$ cat src/rtl/axi_cfg_master_if.sv
// AXI4-Lite bus bundle between axi_cfg_master and the board config register slave.
// PROT signals are left out; the integrator ties AWPROT/ARPROT to zero at the top level.
interface axi_cfg_master_if #(
  parameter int C_M_AXI_DATA_WIDTH = 32,
  parameter int C_M_AXI_ADDR_WIDTH = 9
);
  logic [C_M_AXI_ADDR_WIDTH-1:0]   AWADDR;
  logic                            AWVALID;
  logic                            AWREADY;
  logic [C_M_AXI_DATA_WIDTH-1:0]   WDATA;
  logic [C_M_AXI_DATA_WIDTH/8-1:0] WSTRB;
  logic                            WVALID;
  logic                            WREADY;
  logic [1:0]                      BRESP;
  logic                            BVALID;
  logic                            BREADY;
  logic [C_M_AXI_ADDR_WIDTH-1:0]   ARADDR;
  logic                            ARVALID;
  logic                            ARREADY;
  logic [C_M_AXI_DATA_WIDTH-1:0]   RDATA;
  logic [1:0]                      RRESP;
  logic                            RVALID;
  logic                            RREADY;

  modport master (
    output AWADDR, AWVALID, input AWREADY,
    output WDATA, WSTRB, WVALID, input WREADY,
    input BRESP, BVALID, output BREADY,
    output ARADDR, ARVALID, input ARREADY,
    input RDATA, RRESP, RVALID, output RREADY
  );

  modport slave (
    input AWADDR, AWVALID, output AWREADY,
    input WDATA, WSTRB, WVALID, output WREADY,
    output BRESP, BVALID, input BREADY,
    input ARADDR, ARVALID, output ARREADY,
    output RDATA, RRESP, RVALID, input RREADY
  );
endinterface

$ cat src/rtl/axi_cfg_master.sv
// AXI4-Lite initiator for the config register slave: one command in flight, registered outputs.
// Optional watchdog (sticky timeout_err) enabled by defining AXI_CFG_MASTER_TIMEOUT_EN.
module axi_cfg_master #(
  parameter int C_M_AXI_DATA_WIDTH = 32,
  parameter int C_M_AXI_ADDR_WIDTH = 9,
  parameter int TIMEOUT_CYCLES     = 1024
) (
  input  logic                            clk,
  input  logic                            rst,
  input  logic                            cmd_valid,
  output logic                            cmd_ready,
  input  logic                            cmd_write,
  input  logic [C_M_AXI_ADDR_WIDTH-1:0]   cmd_addr,
  input  logic [C_M_AXI_DATA_WIDTH-1:0]   cmd_wdata,
  input  logic [C_M_AXI_DATA_WIDTH/8-1:0] cmd_wstrb,
  output logic                            rsp_valid,
  input  logic                            rsp_ready,
  output logic [C_M_AXI_DATA_WIDTH-1:0]   rsp_rdata,
  output logic [1:0]                      rsp_resp,
  axi_cfg_master_if.master                M_AXI
`ifdef AXI_CFG_MASTER_TIMEOUT_EN
  ,
  output logic                            timeout_err
`endif
);

  if (TIMEOUT_CYCLES < 1) begin : g_bad_timeout
    $error("axi_cfg_master: TIMEOUT_CYCLES must be at least 1");
  end

  typedef enum logic [2:0] {
    IDLE,
    WR_REQ,
    WR_RESP,
    RD_REQ,
    RD_DATA,
    RESP
  } state_t;

  state_t                          state;
  logic [C_M_AXI_ADDR_WIDTH-1:0]   addr_q;
  logic [C_M_AXI_DATA_WIDTH-1:0]   wdata_q;
  logic [C_M_AXI_DATA_WIDTH/8-1:0] wstrb_q;
  logic                            awvalid_q;
  logic                            wvalid_q;
  logic                            bready_q;
  logic                            arvalid_q;
  logic                            rready_q;

`ifdef AXI_CFG_MASTER_TIMEOUT_EN
  localparam int TMO_W = $clog2(TIMEOUT_CYCLES + 1);
  localparam logic [TMO_W-1:0] TMO_LAST = TMO_W'(TIMEOUT_CYCLES - 1);
  logic [TMO_W-1:0] tmo_cnt;
`endif

  assign M_AXI.AWADDR  = addr_q;
  assign M_AXI.AWVALID = awvalid_q;
  assign M_AXI.WDATA   = wdata_q;
  assign M_AXI.WSTRB   = wstrb_q;
  assign M_AXI.WVALID  = wvalid_q;
  assign M_AXI.BREADY  = bready_q;
  assign M_AXI.ARADDR  = addr_q;
  assign M_AXI.ARVALID = arvalid_q;
  assign M_AXI.RREADY  = rready_q;

  always_ff @(posedge clk or posedge rst) begin
    if (rst) begin
      state     <= IDLE;
      cmd_ready <= 1'b0;
      rsp_valid <= 1'b0;
      rsp_rdata <= '0;
      rsp_resp  <= '0;
      addr_q    <= '0;
      wdata_q   <= '0;
      wstrb_q   <= '0;
      awvalid_q <= 1'b0;
      wvalid_q  <= 1'b0;
      bready_q  <= 1'b0;
      arvalid_q <= 1'b0;
      rready_q  <= 1'b0;
`ifdef AXI_CFG_MASTER_TIMEOUT_EN
      tmo_cnt     <= '0;
      timeout_err <= 1'b0;
`endif
    end else begin
`ifdef AXI_CFG_MASTER_TIMEOUT_EN
      // Waiting states count; the two wait-to-wait transitions below clear it again.
      if (state == IDLE || state == RESP) tmo_cnt <= '0;
      else if (tmo_cnt == TMO_LAST)       timeout_err <= 1'b1;
      else                                tmo_cnt <= tmo_cnt + TMO_W'(1);
`endif
      case (state)
        IDLE: begin
          if (cmd_valid && cmd_ready) begin
            cmd_ready <= 1'b0;
            addr_q    <= cmd_addr;
            wdata_q   <= cmd_wdata;
            wstrb_q   <= cmd_wstrb;
            if (cmd_write) begin
              awvalid_q <= 1'b1;
              wvalid_q  <= 1'b1;
              state     <= WR_REQ;
            end else begin
              arvalid_q <= 1'b1;
              state     <= RD_REQ;
            end
          end else begin
            cmd_ready <= 1'b1;
          end
        end

        WR_REQ: begin
          // AW and W complete independently; move on once neither is still pending.
          if (M_AXI.AWREADY) awvalid_q <= 1'b0;
          if (M_AXI.WREADY)  wvalid_q  <= 1'b0;
          if ((!awvalid_q || M_AXI.AWREADY) && (!wvalid_q || M_AXI.WREADY)) begin
            bready_q <= 1'b1;
            state    <= WR_RESP;
`ifdef AXI_CFG_MASTER_TIMEOUT_EN
            tmo_cnt  <= '0;
`endif
          end
        end

        WR_RESP: begin
          if (M_AXI.BVALID) begin
            bready_q  <= 1'b0;
            rsp_resp  <= M_AXI.BRESP;
            rsp_rdata <= '0;
            rsp_valid <= 1'b1;
            state     <= RESP;
          end
        end

        RD_REQ: begin
          if (M_AXI.ARREADY) begin
            arvalid_q <= 1'b0;
            rready_q  <= 1'b1;
            state     <= RD_DATA;
`ifdef AXI_CFG_MASTER_TIMEOUT_EN
            tmo_cnt   <= '0;
`endif
          end
        end

        RD_DATA: begin
          if (M_AXI.RVALID) begin
            rready_q  <= 1'b0;
            rsp_rdata <= M_AXI.RDATA;
            rsp_resp  <= M_AXI.RRESP;
            rsp_valid <= 1'b1;
            state     <= RESP;
          end
        end

        RESP: begin
          if (rsp_ready) begin
            rsp_valid <= 1'b0;
            cmd_ready <= 1'b1;
            state     <= IDLE;
          end
        end

        default: state <= IDLE;
      endcase
    end
  end

endmodule

$ cat src/flat_wrapper.sv
// flat-port wrapper written by rule: the top's interface ports become plain ports
module axi_cfg_master_flat 
#(
  parameter int C_M_AXI_DATA_WIDTH = 32,
  parameter int C_M_AXI_ADDR_WIDTH = 9,
  parameter int TIMEOUT_CYCLES     = 1024
)
  (clk, rst, cmd_valid, cmd_ready, cmd_write, cmd_addr, cmd_wdata, cmd_wstrb, rsp_valid, rsp_ready, rsp_rdata, rsp_resp, M_AXI_AWADDR, M_AXI_AWVALID, M_AXI_AWREADY, M_AXI_WDATA, M_AXI_WSTRB, M_AXI_WVALID, M_AXI_WREADY, M_AXI_BRESP, M_AXI_BVALID, M_AXI_BREADY, M_AXI_ARADDR, M_AXI_ARVALID, M_AXI_ARREADY, M_AXI_RDATA, M_AXI_RRESP, M_AXI_RVALID, M_AXI_RREADY);
  axi_cfg_master_if #(.C_M_AXI_DATA_WIDTH(C_M_AXI_DATA_WIDTH), .C_M_AXI_ADDR_WIDTH(C_M_AXI_ADDR_WIDTH)) M_AXI_i ();
  input  logic clk;
  input  logic rst;
  input  logic cmd_valid;
  output logic cmd_ready;
  input  logic cmd_write;
  input  logic [C_M_AXI_ADDR_WIDTH-1:0] cmd_addr;
  input  logic [C_M_AXI_DATA_WIDTH-1:0] cmd_wdata;
  input  logic [C_M_AXI_DATA_WIDTH/8-1:0] cmd_wstrb;
  output logic rsp_valid;
  input  logic rsp_ready;
  output logic [C_M_AXI_DATA_WIDTH-1:0] rsp_rdata;
  output logic [1:0] rsp_resp;
  output wire logic [$bits(M_AXI_i.AWADDR)-1:0] M_AXI_AWADDR;
  output wire logic [$bits(M_AXI_i.AWVALID)-1:0] M_AXI_AWVALID;
  input wire logic [$bits(M_AXI_i.AWREADY)-1:0] M_AXI_AWREADY;
  output wire logic [$bits(M_AXI_i.WDATA)-1:0] M_AXI_WDATA;
  output wire logic [$bits(M_AXI_i.WSTRB)-1:0] M_AXI_WSTRB;
  output wire logic [$bits(M_AXI_i.WVALID)-1:0] M_AXI_WVALID;
  input wire logic [$bits(M_AXI_i.WREADY)-1:0] M_AXI_WREADY;
  input wire logic [$bits(M_AXI_i.BRESP)-1:0] M_AXI_BRESP;
  input wire logic [$bits(M_AXI_i.BVALID)-1:0] M_AXI_BVALID;
  output wire logic [$bits(M_AXI_i.BREADY)-1:0] M_AXI_BREADY;
  output wire logic [$bits(M_AXI_i.ARADDR)-1:0] M_AXI_ARADDR;
  output wire logic [$bits(M_AXI_i.ARVALID)-1:0] M_AXI_ARVALID;
  input wire logic [$bits(M_AXI_i.ARREADY)-1:0] M_AXI_ARREADY;
  input wire logic [$bits(M_AXI_i.RDATA)-1:0] M_AXI_RDATA;
  input wire logic [$bits(M_AXI_i.RRESP)-1:0] M_AXI_RRESP;
  input wire logic [$bits(M_AXI_i.RVALID)-1:0] M_AXI_RVALID;
  output wire logic [$bits(M_AXI_i.RREADY)-1:0] M_AXI_RREADY;
  assign M_AXI_AWADDR = M_AXI_i.AWADDR;
  assign M_AXI_AWVALID = M_AXI_i.AWVALID;
  assign M_AXI_i.AWREADY = M_AXI_AWREADY;
  assign M_AXI_WDATA = M_AXI_i.WDATA;
  assign M_AXI_WSTRB = M_AXI_i.WSTRB;
  assign M_AXI_WVALID = M_AXI_i.WVALID;
  assign M_AXI_i.WREADY = M_AXI_WREADY;
  assign M_AXI_i.BRESP = M_AXI_BRESP;
  assign M_AXI_i.BVALID = M_AXI_BVALID;
  assign M_AXI_BREADY = M_AXI_i.BREADY;
  assign M_AXI_ARADDR = M_AXI_i.ARADDR;
  assign M_AXI_ARVALID = M_AXI_i.ARVALID;
  assign M_AXI_i.ARREADY = M_AXI_ARREADY;
  assign M_AXI_i.RDATA = M_AXI_RDATA;
  assign M_AXI_i.RRESP = M_AXI_RRESP;
  assign M_AXI_i.RVALID = M_AXI_RVALID;
  assign M_AXI_RREADY = M_AXI_i.RREADY;
  axi_cfg_master #(.C_M_AXI_DATA_WIDTH(C_M_AXI_DATA_WIDTH), .C_M_AXI_ADDR_WIDTH(C_M_AXI_ADDR_WIDTH), .TIMEOUT_CYCLES(TIMEOUT_CYCLES)) u_core (.clk(clk), .rst(rst), .cmd_valid(cmd_valid), .cmd_ready(cmd_ready), .cmd_write(cmd_write), .cmd_addr(cmd_addr), .cmd_wdata(cmd_wdata), .cmd_wstrb(cmd_wstrb), .rsp_valid(rsp_valid), .rsp_ready(rsp_ready), .rsp_rdata(rsp_rdata), .rsp_resp(rsp_resp), .M_AXI(M_AXI_i));
endmodule
$ cat config.mk
export PLATFORM = ihp-sg13g2
export DESIGN_NAME = axi_cfg_master_flat
export DESIGN_NICKNAME = d
export VERILOG_FILES = /design/src/rtl/axi_cfg_master_if.sv /design/src/rtl/axi_cfg_master.sv /design/src/flat_wrapper.sv
export SDC_FILE = /design/constraint.sdc
export NUM_CORES = 1
export LEC_CHECK = 0
export BUFFER_PORTS_ARGS = -buffer_cell sg13g2_buf_4
export CORE_MARGIN = 20
export CORE_UTILIZATION = 35
export CTS_BUF_LIST = sg13g2_buf_4 sg13g2_buf_8
export CTS_CLUSTER_DIAMETER = 200
export DETAILED_ROUTE_END_ITERATION = 10
export PLACE_DENSITY = 0.59
export SLEW_MARGIN = 15
export SYNTH_ARGS = -nofsm -noshare
export SYNTH_HDL_FRONTEND = slang
export SYNTH_SLANG_ARGS = --single-unit
$ cat constraint.sdc
create_clock -name clk -period 5.9 [get_ports clk]
set_input_delay 0.885 -clock clk [delete_from_list [all_inputs] [get_ports clk]]
set_output_delay 0.885 -clock clk [all_outputs]
set_load 0.01 [all_outputs]
==> summary.md, run 1 <==
| Metric | Value |
|---|---|
| Synthesized area per cell | `approximately 22 um2` |
| Endpoints failing setup | `0` |
| Synth top area share | `around 62%` |
| Max-Cap Viols | `0` |
| Rel. slew slack | `90.8%` |
| Critical Path Sink Type | `flip-flop` |
| CP Data Required Time | `roughly 6.0 ns` |
| Seq/Total Area, Yosys | `62.1%` |
| Worst-margin pin slew | `0.231 ns` |
| Cell count after synthesis | `between 300 and 400` |
| First-pass GRT wire length | `24.3 mm` |
| Main combinational cell family by area after synthesis | `multiplexers` |
| Root Buffer | `buf_8` |
| Setup TNS | `0 ns` |
| R2r endpoint | `u_core.rsp_rdata[17]` |
| Final Hold Vio Count | `0` |
| Initial core utilization | `36.6%` |
| DRT Wirelength | `16.1 mm` |
| Initial antenna violation count | `0` |
| Clock Sinks | `89` |
| Maximum VDD drop | `2.96 mV` |
| Largest net degree at the start of global routing | `17` |
| Mapped Area | `0.00702 mm2` |
| Post-layout min period | `1.97 ns` |
| Die width | `182 um` |
| Vias in the first global route | `approximately 3300` |
| Crit Path Class | `input pin to flip-flop` |
| Worst reg2reg startpoint | `u_core.state[1]` |
| Worst Hold Endpoint | `u_core.rsp_rdata[0]` |
| Period utilisation layout | `33.4%` |
| IO Port Bufs | `around 190` |
| Pins over their fanout limit | `1` |
| Num CTS Buffers | `17` |
| Die area | `around 0.033 mm2` |
| Drt pass-1 iters | `4` |
| Leading area contributor after synthesis | `dfrbpq_1` |
| Finished Layout Cells | `about 540` |
| Layout Area Growth over Synthesis | `41.7%` |
| Post-CTS Hold Fix Bufs | `0` |
| Ys Warns | `1` |
| FF+latch count, synth | `slightly below 90` |
| Library cells used by synthesis | `25` |
| RSZ-0062 raised after global routing | `no` |
| LEAKAGE | `roughly 670 nW` |
| Worst min-delay path startpoint | `u_core.rsp_rdata[0]` |
| CTS-repair resized insts | `0` |
| Clock skew | `0.00414 ns` |
| Clk slew on worst S/H paths | `around 0.03 ns` |
| Total Nets Final | `about 630` |
| Mux share of post-synthesis cell area | `between 10% and 20%` |
| DRT antenna net count | `0` |
| Worst path arrival time | `2.07 ns` |
| Fmax | `507 MHz` |
| Row count | `36` |
| Reg2reg setup slack | `4.23 ns` |
| Area of the core | `0.0192 mm2` |
| Xor and xnor area share after synthesis | `0%` |
| CTS max path bufs | `2` |
| Power Density | `256 mW/mm2` |
| Htree depth | `4` |
| Slew Viols, Final | `0` |
| Die height | `182 um` |
| Post-synthesis compound-gate area fraction | `roughly 7.1%` |
| Net Count, Synth | `411` |
| Placed Cells | `between 500 and 600` |
| Drc violations | `0` |
| Post-DR vias/cell | `between 5 and 6` |
| DR WL/cell | `a little under 30 um` |
| GRT overflow | `0` |
| Diodes inserted | `0` |
| Share of cells above drive strength 1 | `38.0%` |
| Initial DRC count | `121` |
| Worst skew pair latency | `0.23 ns` |
| Simple-gate portion of the synthesized area | `10.4%` |
| Status | `finished, violations left` |
| IO Pins | `186` |
| Hold Path Depth | `2` |
| Min-Delay Path Class | `flip-flop to flip-flop` |
| Final GP Congestion | `0.597` |
| Fillers | `1060` |
| CTS tree | `built` |
| Failing checks | `max-fanout violations` |
| CP max FO | `8` |
| Crit start category | `input pin` |
| Area contributors post-synth | `dfrbpq_1, mux2_1, nand2_1, o21ai_1, buf_8` |
| Tap Cells | `0` |
| Postcts setup bufs | `0` |
| Via count | `about 2900` |
| HPWL Detailed | `13.6 mm` |
| Cells on worst reg2reg path | `9` |
| Tot GR Track Use | `6.63%` |
-- synthesized netlist by cell type --
library cell	instances
dfrbpq_1	89
nand3_1	2
buf_16	1
nand3b_1	2
nor3_1	1
and2_1	2
o21ai_1	37
buf_8	12
nor3_2	2
nor2_1	4
mux2_1	50
nor2b_1	3
a221oi_1	1
inv_4	1
buf_4	4
a21oi_1	7
or4_1	1
inv_1	5
buf_2	3
a22oi_1	2
nand2_1	72
a21o_1	5
or2_1	2
nand2b_1	2
buf_1	10
-- layout by cell type (no fill, tap or decap) --
cell type and n:
buf_8 17, or4_1 1, nand2b_1 2, o21ai_1 37
nor3_1 1, nor3_2 2, nand2_1 72, inv_1 12
a22oi_1 2, a21o_1 5, dfrbpq_1 89, nand3_1 2
a21oi_1 7, nand3b_1 2, buf_4 185, buf_1 40
mux2_1 50, nor2b_1 3, a221oi_1 1, inv_4 1
and2_1 2, or2_1 2, nor2_1 4
-- power breakdown --
part,switching [mW],total (mW),internal (mW)
clock,0.153,0.366,0.213
combinational,0.339,0.834,0.496
sequential,0.117,1.34,1.23
total,0.608,2.54,1.93
-- metrics by stage --
step	utilization [%]	power (mW)	worst slack (ns)	hold WS, ns	cell area (um2)
floorplan	-	1.76	3.27	0.287	7020
global placement	49.5	2.20	3.71	0.274	9510
detailed placement	49.5	2.20	3.68	0.280	9510
CTS	51.8	2.58	3.92	0.287	9950
global route	51.8	2.68	3.84	0.298	9950
finish	51.8	2.54	3.93	0.284	9950
-- how the worst max path moves through the flow --
| stage | from | to |
|---|---|---|
| global route | cmd_valid | u_core.M_AXI.WDATA[15] |
| floorplan | rst | u_core.M_AXI.ARADDR[0] |
| detailed placement | cmd_valid | u_core.M_AXI.ARADDR[8] |
| CTS | cmd_valid | u_core.M_AXI.WDATA[15] |
| finish | cmd_valid | u_core.M_AXI.WDATA[15] |
| global placement | cmd_valid | u_core.M_AXI.WSTRB[1] |
-- layer usage --
layer / vias to the layer above / GRT usage (%) / routed length (um)
Metal3: 2 / 12.0 / 8220
Metal1: 1575 / - / -
Metal4: 0 / 0 / 2
Metal2: 1290 / 14.8 / 7840
Metal5: - / 0 / 0
-- logic make-up (layout without fill, tap and decap cells) --
kind of cell,after synthesis,count (layout)
simple gates,93,93
flops,89,89
compound gates,52,52
mux,50,50
buf+inv,36,255
-- flip-flops by register name, summed over array words and instances, names as in the netlist --
signal                cells
u_core.rsp_resp           2
u_core.M_AXI.ARVALID      1
u_core.rsp_rdata         32
u_core.M_AXI.ARADDR       9
u_core.state              3
u_core.M_AXI.WSTRB        4
u_core.M_AXI.AWVALID      1
u_core.M_AXI.WVALID       1
u_core.cmd_ready          1
u_core.M_AXI.RREADY       1
u_core.M_AXI.BREADY       1
u_core.rsp_valid          1
u_core.M_AXI.WDATA       32
-- worst max-delay path: stages --
cell and delay, ns:
buf_4 0.06, nand2_1 0.08, or4_1 0.28, buf_1 0.19
buf_1 0.19, buf_1 0.21, mux2_1 0.18
-- area by class of cell --
type	count	area [um2]	area share, %
inverters	6	38.1	0.383
clock buffers	17	401	4.03
flip-flops and latches	89	4360	43.8
multi-input cells	195	2140	21.5
repair buffers	225	2980	29.9
clock inverters	7	38.1	0.383
(Power assumes the default switching activity.)
==> run 2, diff against run 1 <==
--- a/config.mk
+++ b/config.mk
@@ -11,7 +11,7 @@
 export CTS_BUF_LIST = sg13g2_buf_4 sg13g2_buf_8
 export CTS_CLUSTER_DIAMETER = 200
 export DETAILED_ROUTE_END_ITERATION = 10
-export PLACE_DENSITY = 0.59
+export PLACE_DENSITY = 0.61
 export SLEW_MARGIN = 15
 export SYNTH_ARGS = -nofsm -noshare
 export SYNTH_HDL_FRONTEND = slang
==> constraint.sdc (replaced) <==
create_clock -name clk -period 1.78 [get_ports clk]
set_input_delay 0.267 -clock clk [delete_from_list [all_inputs] [get_ports clk]]
set_output_delay 0.267 -clock clk [all_outputs]
set_load 0.01 [all_outputs]
==> run 2 against run 1 <==
- the run still ends with max-fanout violations unresolved
- sequential share of layout area down 0.36 points
- non-clock buffer count up 4
- first-iteration DRC count down 26%
- utilization up 0.43 points
- highest routed layer unchanged
==> summary.md, run 2 (synthesized netlist as in run 1, its figures left out) <==
| Metric | Value |
|---|---|
| Die width | `182 um` |
| Cell mode on critical path | `buf_1` |
| Postcts setup bufs | `0` |
| Root Buffer | `buf_8` |
| Min-Delay Path Class | `input pin to flip-flop` |
| CP max stage cell | `a21o_1` |
| Num CTS Buffers | `17` |
| Worst-margin pin slew | `between 0.3 and 0.4 ns` |
| Total Nets Final | `629` |
| Drt pass-1 iters | `4` |
| Worst skew pair latency | `0.23 ns` |
| CTS tree | `built` |
| Most frequent cells in the layout | `buf_4, dfrbpq_1, nand2_1, mux2_1, o21ai_1` |
| Routed Metal4 length | `54 um` |
| Wire length on Metal3 | `8.60 mm` |
| LEAKAGE | `658 nW` |
| Pins over their fanout limit | `1` |
| Status | `finished, violations left` |
| Maximum VDD drop | `7.57 mV` |
| Period utilisation layout | `74.5%` |
| Crit start category | `flip-flop` |
| Vias in the first global route | `3347` |
| Endpoints failing setup | `0` |
| Setup crit start | `u_core.state[2]` |
| Slew Viols, Final | `0` |
| CP max stage delay | `0.24 ns` |
| Clock Sinks | `89` |
| CP max FO | `8` |
| IO Port Bufs | `between 150 and 200` |
| Layout Area Growth over Synthesis | `42.9%` |
| Crit Path Class | `flip-flop to flip-flop` |
| Tap Cells | `0` |
| Failing checks | `max-fanout violations` |
| First-pass GRT wire length | `24.9 mm` |
| Rel. slew slack | `85.8%` |
| CP Cell Sequence | `buf_1 > nand3b_1 > a21o_1 > buf_8 > buf_1 > mux2_1` |
| Metal2 WL | `7.87 mm` |
| Metal2 GRT Util | `15.0%` |
| Initial core utilization | `36.6%` |
| Row count | `36` |
| Post-CTS Hold Fix Bufs | `0` |
| Metal3 usage | `12.5%` |
| Post-layout min period | `1.33 ns` |
| Most common cell after layout, fill and taps aside | `buf_4` |
| CP Data Required Time | `1.89 ns` |
| Initial antenna violation count | `0` |
| Clock skew | `0.00701 ns` |
| Via count | `2937` |
| DR WL/cell | `30.4 um` |
| Drc violations | `0` |
| Worst min-delay path startpoint | `cmd_write` |
| Core Util, Final | `a little over half` |
| Max-Cap Viols | `0` |
| Power Density | `848 mW/mm2` |
| Area of the core | `approximately 0.019 mm2` |
| Initial DRC count | `90` |
| Die area | `~0.033 mm2` |
| Clk slew on worst S/H paths | `0.03 ns` |
| CTS max path bufs | `2` |
| DRT Wirelength | `~17 mm` |
| Setup TNS | `0 ns` |
| Tot GR Track Use | `6.82%` |
| Diodes inserted | `0` |
| HPWL Detailed | `13.7 mm` |
| Critical Path Sink Type | `flip-flop` |
| Fmax | `754 MHz` |
| Worst reg2reg startpoint | `u_core.state[2]` |
| Share of cells above drive strength 1 | `39.8%` |
| Die height | `approximately 180 um` |
| DRT antenna net count | `0` |
| Htree depth | `4` |
| Worst path arrival time | `1.43 ns` |
| Final Hold Vio Count | `0` |
| CTS-repair resized insts | `0` |
| Grt Metal4 use | `0%` |
| Largest net degree at the start of global routing | `17` |
| RSZ-0062 raised after global routing | `no` |
| GRT Max-Usage Layer | `Metal2` |
| IO Pins | `186` |
| Post-DR vias/cell | `5.41` |
| GRT overflow | `0` |
| Final GP Congestion | `between 0.5 and 0.6` |
run 2: cell count changes in the layout (fill, tap and decap cells not counted), sizes merged:
cell / before / now
buf: 242 / 246
run 2: where the power goes:
group / total (mW) / switching [mW] / internal [mW]
registers: 4.45 / 0.392 / 4.06
clock network: 1.23 / 0.519 / 0.707
logic: 2.83 / 1.14 / 1.69
total: 8.51 / 2.05 / 6.45
run 2: final cells by class:
class / instances / area [um2]
clock buffers: 17 / 401
multi-input cells: 195 / 2140
flip-flops and latches: 89 / 4360
fillers: 1065 / 9170
clock inverters: 7 / 38.1
repair buffers: 229 / 3060
inverters: 6 / 39.9
run 2: critical path: cells and delay by family, from the launching register on:
kind                   cells  cell delay (ns)
DFF                        1             0.21
muxes                      1             0.15
buffers and inverters      3             0.42
AOI/OAI and AO/OA          1             0.24
and+or+nand+nor            1             0.18
run 2: stage by stage:
stage | worst slack, ns | power (mW) | cell area, um2 | hold slack, ns | std cells
after floorplan | 0.529 | 5.81 | 7030 | 0.287 | 320
after global placement | 0.506 | 7.32 | 9600 | 0.275 | 519
after detailed placement | 0.460 | 7.36 | 9600 | 0.278 | 519
after CTS | 0.444 | 8.61 | 10000 | 0.190 | 543
after global routing | 0.315 | 8.94 | 10000 | 0.186 | 543
final | 0.454 | 8.51 | 10000 | 0.198 | 543
run 2: per-layer routing:
layer	part of all wire, %	vias to the layer above
Metal1	-	1581
Metal2	48	1341
Metal3	52	15
Metal4	0.33	0
Metal5	0	-
run 2: final timing paths:
kind                       slack (ns)                endpoint  cells past startpoint
max                              0.45      u_core.rsp_resp[0]                      6
min                              0.20    u_core.M_AXI.ARVALID                      2
max in group asynchronous        0.96  u_core.M_AXI.WDATA[20]                      4
min in group asynchronous        0.29    u_core.rsp_rdata[20]                      2
min reg2reg                      0.28    u_core.rsp_rdata[24]                      2
max reg2reg                      0.45      u_core.rsp_resp[0]                      6
